==> config.mk <==
export PLATFORM = asap7
export DESIGN_NAME = clz_scheduler
export DESIGN_NICKNAME = d
export VERILOG_FILES = /design/src/rtl/clz_pkg.sv /design/src/rtl/clz_rr_arbiter.sv /design/src/rtl/count_leading_zeros.sv /design/src/rtl/clz_scheduler.sv
export SDC_FILE = /design/constraint.sdc
export NUM_CORES = 1
export LEC_CHECK = 0
export BUFFER_PORTS_ARGS = -buffer_cell BUFx2_ASAP7_75t_R
export CAP_MARGIN = 20
export CORE_UTILIZATION = 41
export CORNER = BC
export CTS_CLUSTER_DIAMETER = 15
export CTS_CLUSTER_SIZE = 12
export DETAILED_ROUTE_END_ITERATION = 12
export MAX_ROUTING_LAYER = M5
export PLACE_DENSITY = 0.7
export SLEW_MARGIN = 20
export SYNTH_ARGS = -nofsm -noshare
export SYNTH_HDL_FRONTEND = slang
export SYNTH_SLANG_ARGS = --single-unit
==> constraint.sdc <==
# times in ps, capacitances in fF
create_clock -name clk_i -period 405 [get_ports clk_i]
set_input_delay 60.75 -clock clk_i [delete_from_list [all_inputs] [get_ports clk_i]]
set_output_delay 60.75 -clock clk_i [all_outputs]
set_load 1 [all_outputs]
==> src/rtl/clz_pkg.sv <==
// -----------------------------------------------------------------------------
// clz_pkg
// Shared definitions for the CLZ scheduler slice: datapath widths, the result
// count width and the scheduler FSM state type.
// -----------------------------------------------------------------------------
package clz_pkg;

   localparam int unsigned CLZ_WIDTH   = 32;  // width of the shared CLZ datapath
   localparam int unsigned WIDE_WIDTH  = 64;  // widest operand a requester may submit
   localparam int unsigned COUNT_WIDTH = 7;   // holds 0..64

   typedef enum logic [1:0] {
      ST_IDLE,
      ST_PASS_HI,
      ST_PASS_LO,
      ST_RESP
   } clz_sched_state_t;

endpackage : clz_pkg

==> src/rtl/clz_rr_arbiter.sv <==
// -----------------------------------------------------------------------------
// clz_rr_arbiter
// Round-robin arbiter with a registered priority pointer.
//   clk_i     : clock
//   rst_i     : asynchronous active-high reset (pointer -> 0)
//   req_i     : request vector
//   advance_i : a grant was taken this cycle; pointer moves past the winner
//   grant_o   : one-hot grant, searched from the pointer upward with wrap
//   idx_o     : encoded index of the granted requester
// -----------------------------------------------------------------------------
module clz_rr_arbiter #(
   parameter int unsigned NUM_REQ = 4,
   parameter int unsigned IDX_W   = $clog2(NUM_REQ)
) (
   input  logic               clk_i,
   input  logic               rst_i,
   input  logic [NUM_REQ-1:0] req_i,
   input  logic               advance_i,
   output logic [NUM_REQ-1:0] grant_o,
   output logic [IDX_W-1:0]   idx_o
);

   localparam logic [IDX_W:0]   NUM_REQ_W = (IDX_W+1)'(NUM_REQ);
   localparam logic [IDX_W-1:0] LAST_IDX  = IDX_W'(NUM_REQ - 1);

   logic [IDX_W-1:0] r_ptr;
   logic [IDX_W:0]   w_pos;
   logic             w_found;

   // Walk the requesters starting at the pointer; one extra bit on w_pos lets
   // the sum exceed NUM_REQ before the wrap subtraction.
   always_comb begin
      grant_o = '0;
      idx_o   = '0;
      w_pos   = '0;
      w_found = 1'b0;
      for (int unsigned i = 0; i < NUM_REQ; i++) begin
         w_pos = {1'b0, r_ptr} + (IDX_W+1)'(i);
         if (w_pos >= NUM_REQ_W) begin
            w_pos = w_pos - NUM_REQ_W;
         end
         if (!w_found && req_i[w_pos[IDX_W-1:0]]) begin
            grant_o[w_pos[IDX_W-1:0]] = 1'b1;
            idx_o                     = w_pos[IDX_W-1:0];
            w_found                   = 1'b1;
         end
      end
   end

   always_ff @(posedge clk_i or posedge rst_i) begin
      if (rst_i) begin
         r_ptr <= '0;
      end else if (advance_i) begin
         r_ptr <= (idx_o == LAST_IDX) ? '0 : idx_o + 1'b1;
      end
   end

endmodule : clz_rr_arbiter

==> src/rtl/count_leading_zeros.sv <==
// -----------------------------------------------------------------------------
// count_leading_zeros
// Combinational leading-zero counter.
//   data_i  : operand
//   count_o : number of zeros above the most significant one (0 when all zero)
//   zero_o  : operand is all zero; callers use this to form the full count
// -----------------------------------------------------------------------------
module count_leading_zeros #(
   parameter int unsigned DATA_WIDTH = 32,
   parameter int unsigned CNT_WIDTH  = $clog2(DATA_WIDTH)
) (
   input  logic [DATA_WIDTH-1:0] data_i,
   output logic [CNT_WIDTH-1:0]  count_o,
   output logic                  zero_o
);

   logic w_found;

   always_comb begin
      count_o = '0;
      w_found = 1'b0;
      for (int unsigned i = 0; i < DATA_WIDTH; i++) begin
         if (!w_found && data_i[DATA_WIDTH-1-i]) begin
            count_o = CNT_WIDTH'(i);
            w_found = 1'b1;
         end
      end
   end

   assign zero_o = ~|data_i;

endmodule : count_leading_zeros

==> src/rtl/clz_scheduler.sv <==
// -----------------------------------------------------------------------------
// clz_scheduler
// Shares one 32-bit count_leading_zeros unit between NUM_REQ requesters.
// 64-bit operands take two passes (upper word first, early exit when the
// upper word holds a one). Results are registered and tagged with the owner.
//   clk_i, rst_i    : clock, asynchronous active-high reset
//   req_valid_i     : per-requester request valid
//   req_wide_i      : per-requester 1 = 64-bit operand, 0 = 32-bit ([31:0])
//   req_operand_i   : per-requester operand
//   req_ready_o     : one-hot accept, only in IDLE
//   rsp_valid_o     : result valid, held until rsp_ready_i
//   rsp_ready_i     : consumer accepts result
//   rsp_id_o        : owner of the result
//   rsp_count_o     : leading-zero count 0..64
//   rsp_all_zero_o  : requested operand width was all zero
// -----------------------------------------------------------------------------
module clz_scheduler
   import clz_pkg::*;
#(
   parameter int unsigned NUM_REQ = 4,
   parameter int unsigned ID_W    = $clog2(NUM_REQ)
) (
   input  logic                              clk_i,
   input  logic                              rst_i,
   input  logic [NUM_REQ-1:0]                req_valid_i,
   input  logic [NUM_REQ-1:0]                req_wide_i,
   input  logic [NUM_REQ-1:0][WIDE_WIDTH-1:0] req_operand_i,
   output logic [NUM_REQ-1:0]                req_ready_o,
   output logic                              rsp_valid_o,
   input  logic                              rsp_ready_i,
   output logic [ID_W-1:0]                   rsp_id_o,
   output logic [COUNT_WIDTH-1:0]            rsp_count_o,
   output logic                              rsp_all_zero_o
);

   localparam int unsigned CLZ_CNT_W = $clog2(CLZ_WIDTH);
   localparam logic [COUNT_WIDTH-1:0] WORD_ZERO_CNT = COUNT_WIDTH'(CLZ_WIDTH);

   clz_sched_state_t r_state;
   clz_sched_state_t w_next;

   logic [WIDE_WIDTH-1:0]  r_operand;
   logic                   r_wide;
   logic [ID_W-1:0]        r_id;
   logic                   r_hi_zero;
   logic [COUNT_WIDTH-1:0] r_count;
   logic                   r_all_zero;

   logic [NUM_REQ-1:0]     w_grant;
   logic [ID_W-1:0]        w_idx;
   logic                   w_accept;
   logic [CLZ_WIDTH-1:0]   w_clz_in;
   logic [CLZ_CNT_W-1:0]   w_clz_cnt;
   logic                   w_clz_zero;

   // ---------------------------------------------------------------- arbiter
   clz_rr_arbiter #(
      .NUM_REQ (NUM_REQ),
      .IDX_W   (ID_W)
   ) u_arb (
      .clk_i     (clk_i),
      .rst_i     (rst_i),
      .req_i     (req_valid_i),
      .advance_i (w_accept),
      .grant_o   (w_grant),
      .idx_o     (w_idx)
   );

   // Grant is a subset of the valids, so any ready bit means an accept.
   assign req_ready_o = (r_state == ST_IDLE && !rst_i) ? w_grant : '0;
   assign w_accept    = |req_ready_o;

   // ---------------------------------------------------------------- datapath
   assign w_clz_in = (r_state == ST_PASS_HI) ? r_operand[WIDE_WIDTH-1:CLZ_WIDTH]
                                             : r_operand[CLZ_WIDTH-1:0];

   count_leading_zeros #(
      .DATA_WIDTH (CLZ_WIDTH),
      .CNT_WIDTH  (CLZ_CNT_W)
   ) u_clz (
      .data_i  (w_clz_in),
      .count_o (w_clz_cnt),
      .zero_o  (w_clz_zero)
   );

   // ---------------------------------------------------------------- FSM
   always_ff @(posedge clk_i or posedge rst_i) begin
      if (rst_i) begin
         r_state <= ST_IDLE;
      end else begin
         r_state <= w_next;
      end
   end

   always_comb begin
      w_next = r_state;
      unique case (r_state)
         ST_IDLE: begin
            if (w_accept) begin
               w_next = req_wide_i[w_idx] ? ST_PASS_HI : ST_PASS_LO;
            end
         end
         ST_PASS_HI: w_next = w_clz_zero ? ST_PASS_LO : ST_RESP;
         ST_PASS_LO: w_next = ST_RESP;
         ST_RESP: begin
            if (rsp_ready_i) begin
               w_next = ST_IDLE;
            end
         end
         default: w_next = ST_IDLE;
      endcase
   end

   // ---------------------------------------------------------------- result
   always_ff @(posedge clk_i or posedge rst_i) begin
      if (rst_i) begin
         r_operand  <= '0;
         r_wide     <= 1'b0;
         r_id       <= '0;
         r_hi_zero  <= 1'b0;
         r_count    <= '0;
         r_all_zero <= 1'b0;
      end else begin
         unique case (r_state)
            ST_IDLE: begin
               if (w_accept) begin
                  r_operand <= req_operand_i[w_idx];
                  r_wide    <= req_wide_i[w_idx];
                  r_id      <= w_idx;
                  r_hi_zero <= 1'b0;
               end
            end
            ST_PASS_HI: begin
               if (w_clz_zero) begin
                  r_hi_zero <= 1'b1;
               end else begin
                  r_count    <= COUNT_WIDTH'(w_clz_cnt);
                  r_all_zero <= 1'b0;
               end
            end
            ST_PASS_LO: begin
               // r_hi_zero is only ever set on the wide path, so narrow
               // operands see a zero upper contribution.
               r_count    <= (r_hi_zero  ? WORD_ZERO_CNT : '0) +
                             (w_clz_zero ? WORD_ZERO_CNT : COUNT_WIDTH'(w_clz_cnt));
               r_all_zero <= w_clz_zero && (!r_wide || r_hi_zero);
            end
            default: ;
         endcase
      end
   end

   assign rsp_valid_o    = (r_state == ST_RESP);
   assign rsp_id_o       = r_id;
   assign rsp_count_o    = r_count;
   assign rsp_all_zero_o = r_all_zero;

endmodule : clz_scheduler

==> results of run 1 <==
state kept, by name, summed over array words and instances, names as in the netlist:
name,cells
r_state,2
rsp_count_o,7
rsp_all_zero_o,1
rsp_id_o,2
r_operand,64
r_hi_zero,1
u_arb.r_ptr,2
r_wide,1
how the worst max path moves through the flow:
stage,startpoint,to,slack (ps),depth (start not counted)
after floorplan,rst_i,r_operand[10],5,8
after global placement,req_valid_i[1],r_state[1],89,9
after detailed placement,req_valid_i[1],r_state[1],86,9
after CTS,u_arb.r_ptr[0],req_ready_o[3],48,6
after global routing,u_arb.r_ptr[0],req_ready_o[3],29,6
final,u_arb.r_ptr[0],req_ready_o[3],42,6
routing by layer:
layer	GRT usage, %	up-vias	wire length [µm]	share of wire [%]
M7	-	-	0	0
M3	18.7	568	1230	45
M6	-	0	0	0
M2	22.0	4858	983	36
M5	4.83	0	237	8.6
M1	-	3775	-	-
M4	4.13	204	297	11
worst max-delay path, delay by kind of cell (launching register included):
kind,cells,cell delay (ps)
AND/OR/NAND/NOR,2,52
buffers and inverters,2,52
AO/OA/AOI/OAI,2,57
flip-flops,1,57
layout by cell type, fill, tap and decap left out, types with 4 or more instances in the layout:
master / count
OAI22x1: 6
INVx1: 181
BUFx2: 281
OR3x1: 75
OAI21x1: 71
DFFASRHQNx1: 80
OR2x2: 5
NAND2x1: 149
BUFx3: 11
AND2x2: 13
OA21x2: 11
OR4x1: 13
AO21x1: 30
BUFx6f: 4
BUFx4: 9
AND4x1: 8
AOI22x1: 4
OA211x2: 144
AO32x1: 5
AO22x2: 4
TIEHIx1: 80
NOR2x1: 9
AOI211x1: 5
AOI21x1: 10
AND3x1: 22
area by class of cell:
cell class,instances,share of cell area (%)
multi-input cells,606,47.4
flip-flops and latches,80,22.9
repair buffers,297,16.9
inverters,184,6.15
tie cells,80,2.64
well taps,118,2.60
clock buffers,11,1.04
clock inverters,5,0.330
where the power goes:
group / internal (W) / leakage (nW) / switching (W)
Clock: 0.0000939 / 1.47 / 0.000111
Combinational: 0.000695 / 58.2 / 0.000729
Sequential: 0.000503 / 9.23 / 0.000178
Total: 0.00129 / 68.9 / 0.00102
stage by stage:
step                utilization (%)  area, µm²  total power, W  setup WS [ps]  hold slack, ps
floorplan                         -        111         0.00193           5.12            36.9
global placement               51.0        131         0.00209           88.6            38.3
detailed placement             51.0        131         0.00210           85.6            38.7
CTS                            51.7        133         0.00230           48.0            15.5
global route                   51.7        133         0.00240           29.4            14.1
finish                         51.7        133         0.00231           42.5            17.1
cells by family after synthesis:
kind of cell    after synthesis
simple gates                303
compound gates              301
buf+inv                     254
flops                        80
xor+xnor                      2
other cells                   1
==> results.toml, run 1 <==
[status]
status = "completed"

[final_layout]
num_antenna_cells = 0
finalNetCount = 1525
regArea_um2 = 30.3
area_growth_pct = 23.6
final_layout_size_suffix_gt1_share_pct = 39.8
nFillCells = 1514
multi_input_area_um2 = 62.9
layoutNonFillerInstCount = 1381

[logic_synthesis]
yosysTopAreaCellShare_pct = 28.3
async_reset_ff_share_pct = 100
yosysUniqueCellTypes = 41
seq_area_frac_synth_pct = 28.3
synthSimpleGateAreaFrac_pct = 25.4
netlist.top_cell.by_area = "DFFASRHQNx1"
yosysMostFrequentCell = "INVx1"
synth_adder_area_share_pct = 0
ys_warn_count = 1
synth_xor_area_share_pct = 0.299
yosys-top-cells-count = "182 x INVx1, 149 x NAND2x1, 144 x OA211x2"
synthTopCellsByArea = "DFFASRHQNx1 28%, OA211x2 16%, NAND2x1 12%"
synth_compound_area_share_pct = 33.0
synth_comb_area_leader = "compound AO/OA/AOI/OAI gates"
synth-main-ff-cell = "DFFASRHQNx1"
ys_seq_elements = 80
synthCells = 941
syn-mean-instance-area_um2 = 0.114
syn-cell-area_um2 = 107

[clock_tree]
clkLatencyLatePin_ps = 50
clk_pin_slew_worst_paths_ps = 19
hold_buffers = 0
root_buffer = "BUFx4"
h-tree-depth = 3
ctsResizeCount = 0
clock-sinks = 80
postCtsSetupRepairBufs = 0
numCtsBuffers = 9
cts_buffer_depth = 2
cts_tree = "built"

[timing]
final-max-slew-violation-count = 0
grt_setup_unrepaired = "false"
relSlewSlack_pct = 29.6
period_share_pct = 89.5
tns_ps = 0
setup_viol = 0
finalHoldViolations = 0
clock_skew_ps = 3.06
min_period_ps = 363
fmaxAchievable_mhz = 2760
worstMarginPinSlew_ps = 225

[global_route]
first_global_vias = 9058
grt_max_degree = 97
grt_overflow = 0
grt_first_pass_wirelength_um = 4280
grt_use_total_pct = 13.1

[die]
initial_utilization_pct = 41.8
design.core.area_um2 = 256
die_w_um = 18.2
die_y_um = 18.2
ios = 282
die_area_um2 = 330
core.rowCount = 59

[route]
drc = 0
viasPerCell = 6.81
final_antenna_net_count = 0
drt-pass1-iter-count = 4
wl_um = 2750
drt-initial-drc-count = 407
wl_per_cell_um = 1.99
dr_total_vias = 9405

[setup_path]
setup.worst_path.class = "reg2out"
cp_slowest_stage_delay_ps = 57
path_max_fanout = 44
regToRegEndpoint = "r_operand[18]"
crit_path_end_kind = "output port"
cp.required_ps = 344
reg2reg_depth = 7
arrival_ps = 302
cp-start-kind = "flop"
critPathSlowestCell = "DFFASRHQNx1"
reg2reg_from = "u_arb.r_ptr[0]"
r2r_slack_ps = 74
critical_path.cell_chain = "AND2x2 -> AOI211x1 -> OA22x2 -> BUFx3 -> AND3x1 -> BUFx2"

[hold_path]
min_from = "rsp_ready_i"
hold_depth = 2
min_path_type = "in2reg"
hold_end = "r_state[1]"

[placement]
place_inst = 1365
gp_congestion = 0.685
port_buffers = 281
dpl.hpwl_um = 2210

[pwr]
vdd_drop_max_v = 0.00531
p_per_area_mw_per_mm2 = 17400
p_leak_nw = 68.9

[run]
maxCapViolCount = 0
Power figures use the tool's default switching activity.
==> inputs of run 2 (changes only) <==
--- a/config.mk
+++ b/config.mk
@@ -7,14 +7,18 @@
 export LEC_CHECK = 0
 export BUFFER_PORTS_ARGS = -buffer_cell BUFx2_ASAP7_75t_R
 export CAP_MARGIN = 20
-export CORE_UTILIZATION = 41
+export CELL_PAD_IN_SITES_DETAIL_PLACEMENT = 0
+export CELL_PAD_IN_SITES_GLOBAL_PLACEMENT = 1
+export CORE_UTILIZATION = 35
 export CORNER = BC
 export CTS_CLUSTER_DIAMETER = 15
 export CTS_CLUSTER_SIZE = 12
 export DETAILED_ROUTE_END_ITERATION = 12
 export MAX_ROUTING_LAYER = M5
-export PLACE_DENSITY = 0.7
+export PLACE_DENSITY_LB_ADDON = 0.1
 export SLEW_MARGIN = 20
 export SYNTH_ARGS = -nofsm -noshare
 export SYNTH_HDL_FRONTEND = slang
+export SYNTH_HIERARCHICAL = 1
+export SYNTH_MINIMUM_KEEP_SIZE = 0
 export SYNTH_SLANG_ARGS = --single-unit
==> results.toml, run 2 <==
[status]
status = "completed"

[clock_tree]
numCtsBuffers = 9
ctsResizeCount = 0
cts_buffer_depth = 2
h-tree-depth = 3
hold_buffers = 0
postCtsSetupRepairBufs = 0
cts_tree = "built"
clk_pin_slew_worst_paths_ps = 18
clkLatencyLatePin_ps = 48
root_buffer = "BUFx4"
clock-sinks = 80

[timing]
finalHoldViolations = 0
relSlewSlack_pct = 16.4
period_share_pct = 88.4
setup_viol = 0
tns_ps = 0
clock_skew_ps = 2.78
fmaxAchievable_mhz = 2790
min_period_ps = 358
grt_setup_unrepaired = "false"
final-max-slew-violation-count = 0
timing.final.ws_setup_ps = 47.0
worstMarginPinSlew_ps = 267

[setup_path]
cp.required_ps = 438
setup.worst_path.class = "reg2reg"
path_max_fanout = 130
critical_path.most_common_cell = "BUFx24"
crit_path_end_kind = "flop"
critPathSlowestCell = "DFFASRHQNx1"
arrival_ps = 391
critical_path.cell_chain = "INVx3 -> AO221x1 -> AOI22x1 -> BUFx24 -> BUFx24 -> OA211x2 -> OR3x1 -> OAI21x1"
cp-start-kind = "flop"
cp_slowest_stage_delay_ps = 56
r2r_slack_ps = 47

[pwr]
swShare_pct = 42.7
vdd_drop_max_v = 0.00656
p_int_w = 0.00136
power_frac_comb_pct = 62.4
p_per_area_mw_per_mm2 = 18200
p_leak_nw = 68.2
p_sw_w = 0.00102
seq_power_share_pct = 28.7
clkPwrFrac_pct = 8.9

[final_layout]
layout_commonest_cell = "BUFx2"
largest_reg_flops = 64
final_cell_mix = "282 x BUFx2, 171 x INVx1, 147 x OA211x2"
final_layout_size_suffix_gt1_share_pct = 40.1
area_growth_pct = 24.2
num_antenna_cells = 0
finalNetCount = 1500
regMostFlops = "r_operand"

[route]
drc = 0
drt-pass1-iter-count = 4
wl_per_cell_um = 2.09
drt-initial-drc-count = 258
wl_um = 2850
wl_m2_um = 1090
final_antenna_net_count = 0
wl_m4_um = 271
viasPerCell = 6.61
m3WireLength_um = 1270
dr_total_vias = 9018

[die]
ios = 282
die_y_um = 19.3
die_area_um2 = 374
die_w_um = 19.3
core.rowCount = 63
initial_utilization_pct = 35.8
design.core.area_um2 = 294

[logic_synthesis]
yosys-top-cells-count = "172 x INVx1, 147 x OA211x2, 136 x NAND2x1"
yosysTopAreaCellShare_pct = 28.9
yosysMostFrequentCell = "INVx1"
ys_warn_count = 34
syn-cell-area_um2 = 105
netlist.top_cell.by_area = "DFFASRHQNx1"
ys_seq_elements = 80
async_reset_ff_share_pct = 100
synthCells = 921
synthTopCellsByArea = "DFFASRHQNx1 29%, OA211x2 16%, NAND2x1 11%"
synth-main-ff-cell = "DFFASRHQNx1"
syn-mean-instance-area_um2 = 0.114
seq_area_frac_synth_pct = 28.9
yosysUniqueCellTypes = 37

[global_route]
grt_use_total_pct = 11.9
grt_max_degree = 157
first_global_vias = 8634
grt_overflow = 0
grt_first_pass_wirelength_um = 4340

[placement]
pre_cts_slack_ps = 59.0
gp_congestion = 0.609
port_buffers = 281
dpl.hpwl_um = 2260

[hold_path]
min_path_type = "in2async"

[run]
maxCapViolCount = 0
## run 2: cell count changes after synthesis, sizes merged, moves of 7 or more
cell / previous run / this run
NAND2: 149 / 136
AO21: 30 / 15
INV: 184 / 177
AND3: 22 / 38
NOR2: 10 / 18
AOI21: 10 / 38
AND4: 9 / 2
## run 2: metal layers
metal | track usage (%) | share of wire, %
M7 | - | 0
M2 | 20.1 | 38
M5 | 4.17 | 7.6
M6 | - | 0
M3 | 17.0 | 44
M4 | 3.94 | 9.5
## run 2: through the flow
| step | utilization [%] | std cells | total power [W] | hold WS, ps | cell area (µm²) |
|---|---|---|---|---|---|
| after CTS | 44.3 | 1363 | 0.00236 | 8.72 | 130 |
| after global routing | 44.4 | 1364 | 0.00247 | 7.76 | 131 |
| after global placement | 43.6 | 1347 | 0.00214 | 37.7 | 128 |
| after detailed placement | 43.6 | 1347 | 0.00215 | 37.8 | 128 |
| final | 44.4 | 1364 | 0.00238 | 10.8 | 131 |
| after floorplan | - | 999 | 0.00197 | 36.2 | 109 |
## run 2: power by group through the flow
stage	registers (W)	logic, W	clock network (W)
detailed placement	0.000693	0.00146	0
finish	0.000681	0.00148	0.000212
global placement	0.000694	0.00145	0
floorplan	0.000646	0.00132	0
CTS	0.000684	0.00146	0.000215
global route	0.000692	0.00156	0.000223
## run 2: kinds of logic (layout without fill, tap and decap cells)
kind of cell / Yosys count / count (layout) / synth area share, %
AOI/OAI and AO/OA: 288 / 288 / 31.8
DFF: 80 / 80 / 28.9
and+or+nand+nor: 299 / 299 / 25.5
other: 2 / 80 / 0.0832
xor gates and xnor gates: 2 / 2 / 0.319
buffers and inverters: 250 / 489 / 13.5
## run 2: layout make-up
type	instances	area [µm²]
fill	1791	163
tie	80	3.50
clock inverter	3	0.262
sequential	80	30.3
tap	126	3.67
multi-input combinational	589	60.6
timing repair buffer	296	22.7
inverter	177	7.87
clock buffer	13	1.63
## run 2: path summary, 6_finish.rpt
path	from	to	depth (start not counted)
setup / recovery	u_arb/r_ptr[1]	r_operand[50]	8
hold / removal	rst_i	u_arb/r_ptr[1]	2
setup reg to reg	u_arb/r_ptr[1]	r_operand[50]	8
hold reg to reg	r_operand[36]	r_operand[36]	1
max in group asynchronous	rst_i	r_operand[34]	3
min in group clk_i	rsp_ready_i	r_state[1]	3
## run 2: critical path, delay by kind of cell, from the launching register on
family	cells	cell delay (ps)
AND/OR/NAND/NOR	1	25
flip-flops	1	56
AO/OA/AOI/OAI	4	100
buffers and inverters	3	70
==> inputs of run 3 (changes only) <==
--- a/config.mk
+++ b/config.mk
@@ -5,11 +5,12 @@
 export SDC_FILE = /design/constraint.sdc
 export NUM_CORES = 1
 export LEC_CHECK = 0
+export ABC_AREA = 1
 export BUFFER_PORTS_ARGS = -buffer_cell BUFx2_ASAP7_75t_R
 export CAP_MARGIN = 20
 export CELL_PAD_IN_SITES_DETAIL_PLACEMENT = 0
 export CELL_PAD_IN_SITES_GLOBAL_PLACEMENT = 1
-export CORE_UTILIZATION = 35
+export CORE_UTILIZATION = 37
 export CORNER = BC
 export CTS_CLUSTER_DIAMETER = 15
 export CTS_CLUSTER_SIZE = 12
==> results.toml, run 3 <==
[setup_path]
setup.worst_path.class = "reg2reg"
arrival_ps = 406
crit_path_end_kind = "flop"
cp-start-kind = "flop"
reg2reg_depth = 16
path_max_fanout = 68
reg2reg_from = "u_arb/r_ptr[0]"
r2r_slack_ps = 33
regToRegEndpoint = "r_state[1]"
cp.required_ps = 439

[die]
initial_utilization_pct = 37.5
ios = 282
die_y_um = 20.0
die_area_um2 = 400
design.core.area_um2 = 319
die_w_um = 20.0
core.rowCount = 66

[placement]
port_buffers = 281
gp_congestion = 0.621
dpl.hpwl_um = 2440

[timing]
min_period_ps = 372
worstMarginPinSlew_ps = 180
tns_ps = 0
relSlewSlack_pct = 43.8
clock_skew_ps = 4.45
fmaxAchievable_mhz = 2690
timing.hold.ws_ps = 14.5
final-max-slew-violation-count = 0
setup_viol = 0
period_share_pct = 91.8
finalHoldViolations = 0
grt_setup_unrepaired = "false"

[logic_synthesis]
syn-cell-area_um2 = 120
synth-main-ff-cell = "DFFASRHQNx1"
async_reset_ff_share_pct = 100
syn-mean-instance-area_um2 = 0.127
yosysUniqueCellTypes = 43
ys_seq_elements = 80
yosys-top-cells-count = "311 x OAI21x1, 157 x NOR2x1, 80 x DFFASRHQNx1"
yosysTopAreaCellShare_pct = 30.3
synthTopCellsByArea = "OAI21x1 30%, DFFASRHQNx1 25%, NOR2x1 11%"
ys_warn_count = 34
yosysMostFrequentCell = "OAI21x1"
seq_area_frac_synth_pct = 25.3
synthCells = 946
netlist.top_cell.by_area = "OAI21x1"

[route]
drt-pass1-iter-count = 3
wl_um = 2970
viasPerCell = 6.74
wl_per_cell_um = 2.12
dr_total_vias = 9469
final_antenna_net_count = 0
drt-initial-drc-count = 184
drc = 0

[clock_tree]
cts_tree = "built"
root_buffer = "BUFx4"
numCtsBuffers = 9
clkLatencyLatePin_ps = 49
ctsResizeCount = 0
h-tree-depth = 3
clock-sinks = 80
clk_pin_slew_worst_paths_ps = 21
cts_buffer_depth = 2
postCtsSetupRepairBufs = 0
hold_buffers = 0

[global_route]
grt_max_degree = 79
grt_use_total_pct = 11.9
first_global_vias = 9021
grt_overflow = 0
grt_first_pass_wirelength_um = 4770

[final_layout]
largest_reg_flops = 64
final_cell_mix = "311 x OAI21x1, 281 x BUFx2, 157 x NOR2x1"
layout_commonest_cell = "OAI21x1"
area_growth_pct = 22.5
regMostFlops = "r_operand"
finalNetCount = 1535
num_antenna_cells = 0
final_layout_size_suffix_gt1_share_pct = 31.0

[status]
status = "completed"

[run]
maxCapViolCount = 0

[hold_path]
min_path_type = "in2async"
## run 3: logic make-up after synthesis
kind of cell           after synthesis  synth area share [%]
AO/OA/AOI/OAI                      450                  44.4
AND/OR/NAND/NOR                    263                  21.6
buffers and inverters              148                  8.15
flip-flops                          80                  25.3
XOR/XNOR                             3                 0.414
other                                2                0.0730
## run 3: routing by layer
layer / GRT usage (%) / up-vias / routed length (µm)
M7: - / - / 0
M6: - / 0 / 0
M5: 3.03 / 0 / 144
M4: 3.59 / 135 / 285
M3: 15.2 / 487 / 1230
M2: 23.3 / 5038 / 1320
M1: - / 3809 / -
## run 3: worst max path at each step
stage	startpoint	to	slack (ps)
2_1_floorplan	r_state[0]	rsp_count_o[6]	47
3_3_place_gp	u_arb/r_ptr[0]	r_state[0]	45
3_5_place_dp	u_arb/r_ptr[0]	r_state[1]	39
4_1_cts	u_arb/r_ptr[0]	r_state[1]	36
5_1_grt	u_arb/r_ptr[0]	r_state[0]	19
6_report	u_arb/r_ptr[0]	r_state[1]	33
## run 3: critical path, cell delays in order, from the launching register on
cell and delay, ps:
DFFASRHQNx1 41, BUFx3 31, INVx3 15, NAND2x1 16
NAND2x1 11, AOI21x1 23, AOI21x1 14, NAND2x1 16
NOR2x2 18, INVx8 14, NAND2x2 10, INVx2 7
INVx1 6, AOI211x1 15, BUFx6f 41, NOR3x1 34
OAI21x1 15
## run 3: cell type report
class	instances	area, µm²
tap	132	3.85
sequential	80	30.3
tie	80	3.50
inverter	68	3.25
clock inverter	4	0.583
fill	1813	173
multi-input combinational	716	79.7
timing repair buffer	313	24.1
clock buffer	12	1.56
## run 3: through the flow
step	utilization (%)	worst slack, ps	area, µm²	instances
6_report	46.0	33.2	147	1405
2_1_floorplan	-	47.0	123	1024
4_1_cts	46.0	36.0	147	1405
5_1_grt	46.0	18.7	147	1405
3_5_place_dp	45.3	39.3	145	1389
3_3_place_gp	45.3	44.5	145	1389
Power of run 3 is left out: the tool's default activity adds up to more than one toggle a clock period on the data nets, which glitch-free logic cannot reach.
